[src/rtl/const_level_monitor.sv]
// ---------------------------------------------------------------------------
// const_level_monitor
//
// Watches a bus that a tie-off driver is supposed to hold at the constant
// level EXPECTED. When started, it checks a programmable number of
// consecutive cycles, counts the cycles where the bus differs from
// EXPECTED, and records where and with what value the first difference
// happened. At the end of the window it pulses done and reports pass/fail.
// The results stay visible until the next accepted start.
//
// Optional build macro:
//   CLM_ABORT_ON_ERR_EN - when defined, the first mismatch ends the window
//                         early. err_cnt then finishes at 1 and pass at 0.
//
// Parameters:
//   WIDTH     width of the monitored bus
//   EXPECTED  constant level that mon must hold
//   WIN_W     width of the window length and of the cycle index
//   CNT_W     width of the saturating mismatch counter
//
// Ports:
//   clk            rising-edge clock for all logic
//   rst_n          synchronous active-low reset
//   start          begin a check window; only looked at while idle
//   window         number of cycles to check; latched when start is accepted
//   mon            monitored bus, synchronous to clk
//   busy           high while a window is being checked
//   done           one-cycle pulse when a window completes
//   pass           1 when the last window saw no mismatches; held until restart
//   err_cnt        mismatch count of the last or current window
//   first_err_idx  window index of the first mismatch (0 if none)
//   first_err_val  mon value seen at the first mismatch (0 if none)
// ---------------------------------------------------------------------------
module const_level_monitor #(
   parameter int               WIDTH    = 1,
   parameter logic [WIDTH-1:0] EXPECTED = '0,
   parameter int               WIN_W    = 16,
   parameter int               CNT_W    = 16
) (
   input  logic             clk,
   input  logic             rst_n,
   input  logic             start,
   input  logic [WIN_W-1:0] window,
   input  logic [WIDTH-1:0] mon,
   output logic             busy,
   output logic             done,
   output logic             pass,
   output logic [CNT_W-1:0] err_cnt,
   output logic [WIN_W-1:0] first_err_idx,
   output logic [WIDTH-1:0] first_err_val
);

   typedef enum logic [1:0] {
      IDLE = 2'd0,
      RUN  = 2'd1,
      DONE = 2'd2
   } state_t;

   state_t           state;
   logic [WIN_W-1:0] win_len;
   logic [WIN_W-1:0] idx;

   logic             mismatch;
   logic             last_idx;
   logic             finish_now;
   logic [CNT_W-1:0] cnt_inc;

   // Per-cycle compare, saturating increment and end-of-window detection.
   // The count only ever grows from zero during a window, so err_cnt==0
   // is a reliable "no mismatch yet" flag for capturing the first one.
   always_comb begin
      mismatch = (mon != EXPECTED);
      last_idx = (idx == (win_len - WIN_W'(1)));
      cnt_inc  = (err_cnt == '1) ? err_cnt : (err_cnt + CNT_W'(1));
`ifdef CLM_ABORT_ON_ERR_EN
      finish_now = last_idx || mismatch;
`else
      finish_now = last_idx;
`endif
   end

   // Control FSM with registered outputs. done is raised on the edge that
   // enters DONE, so it is high for exactly the one cycle spent in DONE.
   // A zero-length window skips RUN and reports a trivial pass.
   always_ff @(posedge clk) begin
      if (!rst_n) begin
         state         <= IDLE;
         win_len       <= '0;
         idx           <= '0;
         busy          <= 1'b0;
         done          <= 1'b0;
         pass          <= 1'b0;
         err_cnt       <= '0;
         first_err_idx <= '0;
         first_err_val <= '0;
      end else begin
         done <= 1'b0;
         case (state)
            IDLE: begin
               if (start) begin
                  err_cnt       <= '0;
                  first_err_idx <= '0;
                  first_err_val <= '0;
                  idx           <= '0;
                  if (window != '0) begin
                     win_len <= window;
                     pass    <= 1'b0;
                     busy    <= 1'b1;
                     state   <= RUN;
                  end else begin
                     pass  <= 1'b1;
                     done  <= 1'b1;
                     state <= DONE;
                  end
               end
            end

            RUN: begin
               if (mismatch) begin
                  err_cnt <= cnt_inc;
                  if (err_cnt == '0) begin
                     first_err_idx <= idx;
                     first_err_val <= mon;
                  end
               end
               if (finish_now) begin
                  pass  <= (err_cnt == '0) && !mismatch;
                  busy  <= 1'b0;
                  done  <= 1'b1;
                  state <= DONE;
               end else begin
                  idx <= idx + WIN_W'(1);
               end
            end

            DONE: begin
               state <= IDLE;
            end

            default: begin
               busy  <= 1'b0;
               state <= IDLE;
            end
         endcase
      end
   end

endmodule

[config.mk]
export PLATFORM = ihp-sg13g2
export DESIGN_NAME = const_level_monitor
export DESIGN_NICKNAME = d
export VERILOG_FILES = /design/src/rtl/const_level_monitor.sv
export SDC_FILE = /design/constraint.sdc
export NUM_CORES = 1
export LEC_CHECK = 0
export BUFFER_PORTS_ARGS = -buffer_cell sg13g2_buf_2
export CAP_MARGIN = 10
export CORE_MARGIN = 25
export CORE_UTILIZATION = 50
export CTS_CLUSTER_DIAMETER = 50
export DETAILED_ROUTE_END_ITERATION = 16
export GPL_TIMING_DRIVEN = 0
export HOLD_SLACK_MARGIN = 0.03
export PLACE_DENSITY = 0.79
export SKIP_LAST_GASP = 1
export SLEW_MARGIN = 10
export SYNTH_ARGS = -nofsm -noshare
export SYNTH_HDL_FRONTEND = slang
export SYNTH_SLANG_ARGS = --single-unit
[constraint.sdc]
create_clock -name clk -period 2.5 [get_ports clk]
set_input_delay 0.25 -clock clk [delete_from_list [all_inputs] [get_ports clk]]
set_output_delay 0.25 -clock clk [all_outputs]
set_load 0.03 [all_outputs]
==> results of run 1 <==
state kept, by name (all words and copies together) (netlist names):
register	flops
busy	1
done	1
err_cnt	16
first_err_idx	16
first_err_val	1
idx	16
pass	1
state	2
win_len	16
cell usage in the layout, fill, tap and decap left out, types with 8 or more instances in the layout:
cell type,netlist,layout
mux2_1,20,20
nor2_1,26,26
nand2_1,20,20
nor2b_1,11,11
nand4_1,14,14
buf_8,4,20
and2_1,26,26
xnor2_1,8,8
a21o_1,13,13
o21ai_1,35,35
or2_1,9,9
inv_1,23,33
or3_1,12,12
tiehi,1,70
dfrbpq_1,70,70
buf_2,4,61
a22oi_1,17,17
a21oi_1,37,37
nand2b_1,27,27
buf_1,29,56
nand3_1,29,29
nor4_1,11,11
critical path, cell delays in order, from the launching register on:
cell and delay, ps:
dfrbpq_1 220, or4_1 270, buf_4 100, buf_1 150
nor4_1 190, a221oi_1 80, or4_1 260, or2_1 150
o21ai_1 120, buf_2 120, buf_8 70, buf_1 190
a22oi_1 130, o21ai_1 100
area by class of cell:
type                    count  area (um2)  share of cell area [%]
flip-flops and latches     70        3429                   37.05
multi-input cells         349        3634                   39.27
repair buffers             84       713.1                   7.704
plain buffers              41       399.2                   4.313
inverters                  23       125.2                   1.353
clock buffers              17       391.9                   4.234
tie cells                  70       508.0                   5.489
clock inverters            10       54.43                  0.5881
final timing paths:
kind	startpoint	end	slack (ps)	depth (start not counted)
worst max-delay path	win_len[0]	idx[4]	210	13
worst min-delay path	rst_n	state[1]	110	3
worst max register to register	win_len[0]	idx[4]	210	13
worst min register to register	first_err_idx[13]	first_err_idx[13]	310	2
through the flow:
| stage | utilization, % | power (mW) | hold slack [ps] |
|---|---|---|---|
| after floorplan | - | 1.768 | 273.3 |
| after global placement | 58.05 | 1.822 | 290.4 |
| after CTS | 62.29 | 2.660 | 97.54 |
| final | 62.51 | 2.652 | 111.2 |
| after detailed placement | 59.28 | 1.843 | 296.1 |
| after global routing | 62.51 | 2.743 | 93.27 |
power breakdown:
group          internal [mW]  switching, mW
combinational          0.128          0.150
sequential              1.54         0.0131
clock                  0.493          0.324
total                   2.16          0.487
cell families after synthesis:
| group | after synthesis | share of synthesized area, % |
|---|---|---|
| XOR/XNOR | 13 | 2.485 |
| AND/OR/NAND/NOR | 212 | 27.00 |
| buffers and inverters | 64 | 6.905 |
| other | 1 | 0.09556 |
| flip-flops | 70 | 45.15 |
| AO/OA/AOI/OAI | 104 | 13.59 |
| multiplexers | 20 | 4.778 |
per-layer routing:
metal / vias to the layer above / routed length [um]
Metal1: 2027 / -
Metal2: 1755 / 8652
Metal3: 158 / 6163
Metal4: 2 / 806
Metal5: - / 21
what timing repair did:
item,CTS,global route
endpoints found under the hold margin,0,0
setup buffers,0,4
endpoints found under the setup margin,0,11
resized for setup,0,0
==> impl_metrics.py, run 1 <==
metrics = {
    "run_status": {
        "run_status": "finished with violations",
        "violations": "max-fanout violations",
    },
    "sta": {
        "report.final.hold_viol_count": 0,
        "finalWorstSetupSlack_ps": 205.4,
        "setup_violations": 0,
        "max_freq_mhz": 435.8,
        "rsz0062_at_grt": "false",
        "worstMarginPinSlew_ps": 359.7,
        "finalMaxSlewViolations": 0,
        "finClkSkew_ps": 2.804,
        "fin_setup_tns_ps": 0,
        "slew_headroom_pct": 85.65,
        "finalCriticalPeriod_ps": 2295,
        "drv_fanout": 1,
        "fin_crit_sh_pct": 91.78,
    },
    "grt": {
        "grt.busiest_layer": "Metal2",
        "metal3_usage_pct": 9.923,
        "grt_pass1_vias": 3866,
        "grt.overflow.total": 0,
        "grtUsageTotal_pct": 7.026,
        "metal2_usage_pct": 19.17,
        "antenna_found_initial": 0,
        "grt_max_degree": 17,
        "metal4_usage_pct": 0.07298,
        "grt_pass1_wl_um": 24850,
    },
    "drt": {
        "drt-initial-drc-count": 256,
        "final_antenna_net_count": 0,
        "post_drt_wl_per_cell_um": 23.56,
        "wirelength_um": 15640,
        "vias": 3942,
        "drtPass1Iterations": 4,
        "route.detailed.drc": 0,
        "routed_via_density": 5.937,
    },
    "placed_design": {
        "dpl-instance-area_mm2": 0.008776,
        "dp_cells": 633,
        "dp_hpwl_um": 12480,
        "pre_cts_ws_ps": 120.8,
        "routabilityCongestion": 0.4858,
        "portBuffers": 55,
    },
    "cts": {
        "htree_levels": 4,
        "cts_root_buffer": "buf_4",
        "cts_hold_buf": 0,
        "cts_sinks": 70,
        "cts_made_buffers": 17,
        "ctsLongestPathBuffers": 2,
        "cts_tree": "done",
        "path_clk_slew_ps": 30,
        "clk_latency_ps": 330,
    },
    "die": {
        "tapCellCount": 0,
        "coreArea_mm2": 0.01481,
        "die_h_um": 173.3,
        "fp.dieArea_mm2": 0.03002,
        "fp.dieW_um": 173.3,
        "ios": 56,
        "start_util_pct": 51.30,
        "num_rows": 32,
    },
    "yosys": {
        "yosys.area.top_type": "dfrbpq_1",
        "synth_area_mm2": 0.007595,
        "synth_area_leaders": "dfrbpq_1, mux2_1, a21oi_1",
        "synth_top_flop_cell": "dfrbpq_1",
        "synthTopCellsByCount": "dfrbpq_1, a21oi_1, o21ai_1",
        "synth-seq-cells": 70,
        "synth_cell_types": 32,
        "avgSynthCellArea_um2": 15.69,
        "ys_seq_area_share_pct": 45.15,
        "synth_top_area_share_pct": 45.15,
        "synth_warnings": 1,
        "synthCells": 484,
        "synth_most_common_cell": "dfrbpq_1",
    },
    "pwr": {
        "ir_worst_vdd_mv": 8.176,
        "p_leak_nw": 391.6,
        "powerDensity_mw_per_mm2": 286.5,
    },
    "layout": {
        "finalNonFillerCells": 664,
        "area_growth_pct": 21.86,
        "diodes": 0,
        "design_area_mm2": 0.009255,
        "drive_gt1_share_pct": 13.55,
        "final_nets": 676,
        "nFillCells": 793,
    },
    "job": {
        "drv_cap": 0,
    },
    "critical_path": {
        "crit_type": "reg -> reg",
        "crit_arrival_ps": 2490,
        "critPathRequiredTime_ps": 2700,
        "crit_path_start_kind": "flop",
        "crit_path_end_kind": "flop",
        "path_max_fanout": 8,
    },
    "worst_hold_path": {
        "hp-class": "in -> reg",
    },
}
Power figures use the tool's default switching activity.
==> inputs of run 2 (changes only) <==
BUFFER_PORTS_ARGS = not set   (was -buffer_cell sg13g2_buf_2)
CELL_PAD_IN_SITES_DETAIL_PLACEMENT = 0   (was not set)
CELL_PAD_IN_SITES_GLOBAL_PLACEMENT = 1   (was not set)
DONT_BUFFER_PORTS = 1   (was not set)
PLACE_DENSITY = 0.9   (was 0.79)
==> run 2 against run 1 <==
The run still ends with max-fanout violations unresolved. Sequential share of layout area up 2.1 points. Setup slack better by 6.1 ps. Via count fell by 7.4%. First-iteration DRC count decreased by 13%. Clock skew is 3.1 ps higher. Sequential power barely moved. Critical endpoint unchanged. Sequential cell count unchanged. Global-route usage up 0.051 points. Largest cell class unchanged. Register-to-register slack barely moved. Power fell by 0.27%. Core utilization down 3.3 points.
==> impl_metrics.py, run 2 (synthesis gave the netlist of run 1 again) <==
metrics = {
    "run_status": {
        "run_status": "finished with violations",
        "violations": "max-fanout violations",
    },
    "die": {
        "fp.dieW_um": 173.3,
        "num_rows": 32,
        "fp.dieArea_mm2": 0.03002,
        "tapCellCount": 0,
        "die_h_um": 173.3,
        "coreArea_mm2": 0.01481,
        "ios": 56,
        "start_util_pct": 51.30,
    },
    "pwr": {
        "finalPower_mw": 2.645,
        "cellInternalPower_mw": 2.155,
        "p_sw_uw": 489.2,
        "clockPowerShare_pct": 31.2,
        "swShare_pct": 18.50,
        "powerDensity_mw_per_mm2": 301.9,
        "seqPwrFrac_pct": 59.0,
        "combinationalPowerShare_pct": 9.8,
        "p_leak_nw": 410.6,
        "ir_worst_vdd_mv": 4.881,
    },
    "cts": {
        "path_clk_slew_ps": 30,
        "cts_resized": 0,
        "cts_made_buffers": 17,
        "cts_root_buffer": "buf_4",
        "clk_latency_ps": 340,
        "htree_levels": 4,
        "cts_hold_buf": 0,
        "cts_tree": "done",
        "postCtsSetupBuffers": 0,
        "cts_sinks": 70,
        "ctsLongestPathBuffers": 2,
    },
    "sta": {
        "worstMarginPinSlew_ps": 344.3,
        "finalCriticalPeriod_ps": 2288,
        "fin_setup_tns_ps": 0,
        "finClkSkew_ps": 5.884,
        "slew_headroom_pct": 86.27,
        "hold_ws_ps": 54.61,
        "rsz0062_at_grt": "false",
        "max_freq_mhz": 437.0,
        "finalMaxSlewViolations": 0,
        "setup_violations": 0,
        "fin_crit_sh_pct": 91.54,
        "report.final.hold_viol_count": 0,
        "drv_fanout": 1,
        "finalWorstSetupSlack_ps": 211.5,
    },
    "grt": {
        "grtUsageTotal_pct": 7.077,
        "grt.overflow.total": 0,
        "antenna_found_initial": 0,
        "grt_pass1_wl_um": 24630,
        "grt_pass1_vias": 3667,
        "grt_max_degree": 17,
    },
    "layout": {
        "nFillCells": 832,
        "final_nets": 621,
        "area_growth_pct": 15.34,
        "design_area_mm2": 0.008760,
        "final_cell_mix": "dfrbpq_1, tiehi, buf_1",
        "diodes": 0,
        "drive_gt1_share_pct": 5.583,
    },
    "worst_hold_path": {
        "hp-start": "rst_n",
        "holdPathStages": 2,
        "hold_path_end": "done",
        "hp-class": "in -> reg",
    },
    "critical_path": {
        "worstReg2RegStart": "win_len[0]",
        "r2r_setup_slack_ps": 210,
        "crit_arrival_ps": 2490,
        "crit_path_start_kind": "flop",
        "crit_type": "reg -> reg",
        "crit_path_end_kind": "flop",
        "critPathRequiredTime_ps": 2710,
        "path_max_fanout": 8,
        "r2r-end": "idx[4]",
        "rr_worst_depth": 12,
    },
    "placed_design": {
        "dpl-instance-area_mm2": 0.008277,
        "pre_cts_ws_ps": 100.5,
        "dp_hpwl_um": 12220,
        "routabilityCongestion": 0.4840,
        "portBuffers": 0,
    },
    "drt": {
        "final_antenna_net_count": 0,
        "routed_via_density": 5.997,
        "route.detailed.drc": 0,
        "vias": 3652,
        "post_drt_wl_per_cell_um": 25.45,
        "drt-initial-drc-count": 224,
        "wirelength_um": 15500,
        "drtPass1Iterations": 4,
    },
    "job": {
        "drv_cap": 0,
    },
}
==> run 2: cell types whose count changed in the layout (fill, tap and decap cells not counted), sizes merged <==
cell,before,now
buf,142,87
==> run 2: how the worst max path moves through the flow <==
stage               startpoint       to  slack, ps  depth (start not counted)
floorplan           win_len[4]  idx[11]        760                         11
global placement    win_len[1]   idx[0]        510                         10
detailed placement  win_len[1]  idx[13]        100                         12
CTS                 win_len[1]  idx[13]         90                         12
global route        win_len[1]   idx[4]         40                         12
finish              win_len[0]   idx[4]        210                         12
==> run 2: worst max-delay path, stage by stage, from the launching register on <==
cell and delay, ps:
dfrbpq_1 220, or4_1 270, buf_4 100, buf_1 150, nor4_1 180, a221oi_1 70
or4_1 260, or2_1 150, o21ai_1 180, buf_8 130, buf_1 210, a22oi_1 120
o21ai_1 110
==> run 2: cell type report <==
class,instances,area (um2),area share [%]
multi-input cells,349,3634,41.49
flip-flops and latches,70,3429,39.15
clock buffers,17,391.9,4.474
tie cells,70,508.0,5.800
plain buffers,41,399.2,4.557
repair buffers,29,217.7,2.486
inverters,23,125.2,1.429
clock inverters,10,54.43,0.6214
==> run 2: power by group through the flow <==
stage	logic (mW)	registers, mW	clock network (mW)
after floorplan	0.197	1.57	0
after global placement	0.235	1.58	0
after detailed placement	0.254	1.58	0
after CTS	0.257	1.56	0.841
after global routing	0.285	1.56	0.896
final	0.259	1.56	0.825
==> run 2: metrics by stage <==
| stage | utilization, % | cells |
|---|---|---|
| 2_1_floorplan | - | 553 |
| 3_3_place_gp | 54.68 | 553 |
| 3_5_place_dp | 55.91 | 578 |
| 4_1_cts | 58.92 | 605 |
| 5_1_grt | 59.17 | 609 |
| 6_report | 59.17 | 609 |
==> run 2: layer usage <==
metal | track usage (%) | up-vias | wire, um
Metal1 | - | 1924 | -
Metal2 | 19.24 | 1637 | 8757
Metal3 | 10.10 | 91 | 6282
Metal4 | 0 | 0 | 460
Metal5 | 0 | - | 0
==> inputs of run 3 (changes only) <==
PLACE_DENSITY = not set   (was 0.9)
PLACE_DENSITY_LB_ADDON = 0.1   (was not set)
==> run 3 against run 2 <==
The flow still finishes with violations (max-fanout violations). Wire length grew 0.72%. Critical path depth grew 2. Clock-buffer cell count is the same. Global-route usage shrank 0.064 points. Non-clock buffer count grew 1. Fmax grew 0.51%. Setup slack gained 12 ps. Hold slack gained 32 ps. Final cell count grew 0.16%. Via count shrank 0.71%. Sequential cell count is the same.
==> impl_metrics.py, run 3 (synthesis gave the netlist of run 1 again) <==
metrics = {
    "job": {
        "drv_cap": 0,
    },
    "worst_hold_path": {
        "holdPathStages": 2,
        "hp-start": "rst_n",
        "hp-class": "in -> reg",
        "hold_path_end": "win_len[1]",
    },
    "cts": {
        "clk_latency_ps": 340,
        "cts_sinks": 70,
        "cts_tree": "done",
        "cts_root_buffer": "buf_4",
        "htree_levels": 4,
        "ctsLongestPathBuffers": 2,
        "path_clk_slew_ps": 30,
        "cts_made_buffers": 17,
    },
    "sta": {
        "worstMarginPinSlew_ps": 339.2,
        "report.final.hold_viol_count": 0,
        "finalCriticalPeriod_ps": 2277,
        "fin_crit_sh_pct": 91.08,
        "slew_headroom_pct": 86.47,
        "rsz0062_at_grt": "false",
        "max_freq_mhz": 439.2,
        "fin_setup_tns_ps": 0,
        "drv_fanout": 1,
        "finClkSkew_ps": 8.600,
        "setup_violations": 0,
        "finalMaxSlewViolations": 0,
    },
    "placed_design": {
        "dp_cells": 578,
        "portBuffers": 0,
        "dp_hpwl_um": 12340,
        "routabilityCongestion": 0.4751,
    },
    "die": {
        "start_util_pct": 51.30,
        "num_rows": 32,
        "fp.dieW_um": 173.3,
        "ios": 56,
        "die_h_um": 173.3,
        "coreArea_mm2": 0.01481,
        "tapCellCount": 0,
        "fp.dieArea_mm2": 0.03002,
    },
    "pwr": {
        "p_leak_nw": 416.0,
        "seqPwrFrac_pct": 59.1,
        "ir_worst_vdd_mv": 5.771,
        "finalPower_mw": 2.642,
        "cellInternalPower_mw": 2.156,
        "swShare_pct": 18.39,
        "clockPowerShare_pct": 31.2,
        "p_sw_uw": 486.0,
        "powerDensity_mw_per_mm2": 300.8,
        "combinationalPowerShare_pct": 9.8,
    },
    "layout": {
        "final_cell_mix": "dfrbpq_1, tiehi, buf_1",
        "diodes": 0,
        "final_nets": 622,
        "finalNonFillerCells": 610,
        "drive_gt1_share_pct": 5.738,
        "area_growth_pct": 15.65,
    },
    "critical_path": {
        "crit_arrival_ps": 2500,
        "slowest_stage": "or4_1",
        "r2r-end": "idx[15]",
        "crit_chain": "or4_1 -> buf_4 -> buf_1 -> nor3_2 -> xnor2_1 -> and4_1 -> nand4_1 -> buf_4 -> o21ai_1 -> buf_2 -> buf_8 -> buf_1 -> o21ai_1 -> a21o_1",
        "crit_path_start_kind": "flop",
        "crit_type": "reg -> reg",
        "rr_worst_depth": 14,
        "path_buf_inv": 6,
        "cp_top_family": "buffers and inverters",
        "path_max_fanout": 8,
        "crit_path_end_kind": "flop",
        "worstReg2RegStart": "win_len[0]",
        "critPathRequiredTime_ps": 2720,
        "slowest_delay_ps": 270,
        "r2r_setup_slack_ps": 220,
    },
    "drt": {
        "route.detailed.drc": 0,
        "wirelength_um": 15610,
        "vias": 3626,
        "drtPass1Iterations": 4,
        "post_drt_wl_per_cell_um": 25.59,
        "drt-initial-drc-count": 263,
        "final_antenna_net_count": 0,
        "routed_via_density": 5.944,
    },
    "grt": {
        "grt.overflow.total": 0,
        "grt_pass1_wl_um": 24280,
        "antenna_found_initial": 0,
        "grt_max_degree": 17,
        "grtUsageTotal_pct": 7.013,
        "grt_pass1_vias": 3610,
    },
    "run_status": {
        "run_status": "finished with violations",
        "violations": "max-fanout violations",
    },
}
-- run 3: cell type report --
class                           instances  area (um2)
Tie cell                               70       508.0
Inverter                               23       125.2
Buffer                                 41       399.2
Fill cell                             803        6022
Clock inverter                         10       54.43
Timing Repair Buffer                   30       241.3
Sequential cell                        70        3429
Multi-Input combinational cell        349        3634
Clock buffer                           17       391.9
-- run 3: how the worst max path moves through the flow --
stage	start	endpoint	slack, ps	cells past startpoint
2_1_floorplan	win_len[4]	idx[11]	760	11
3_5_place_dp	win_len[0]	idx[10]	70	12
5_1_grt	err_cnt[0]	err_cnt[7]	3	15
4_1_cts	win_len[0]	idx[10]	60	12
3_3_place_gp	win_len[0]	idx[1]	470	10
6_report	win_len[0]	idx[15]	220	14
-- run 3: layer usage --
layer   vias up  global-route usage, %  wire (um)
Metal1     1924                      -          -
Metal5        -                      0         11
Metal2     1600                  19.03       8853
Metal3      100                  9.968       6133
Metal4        2                0.08758        612
-- run 3: power by group through the flow --
stage	logic, mW	clock network, mW	registers, mW
2_1_floorplan	0.197	0	1.57
3_3_place_gp	0.237	0	1.58
3_5_place_dp	0.255	0	1.58
4_1_cts	0.257	0.842	1.56
5_1_grt	0.288	0.890	1.56
6_report	0.259	0.823	1.56
-- run 3: what timing repair did --
action | in CTS | in global routing
endpoints found under the hold margin | 2 | 0
endpoints found under the setup margin | 0 | 25
hold buffers | 1 | 0
resized for setup | 0 | 0
setup buffers | 0 | 4
-- run 3: per-stage QoR --
stage          hold WS (ps)  area [um2]  util, %  setup slack, ps
2_1_floorplan         273.3        8096        -            757.9
3_3_place_gp          291.4        8096    54.68            472.3
3_5_place_dp          290.4        8277    55.91            66.79
4_1_cts               85.37        8740    59.03            56.54
5_1_grt               53.10        8784    59.33            3.094
6_report              87.00        8784    59.33            223.1
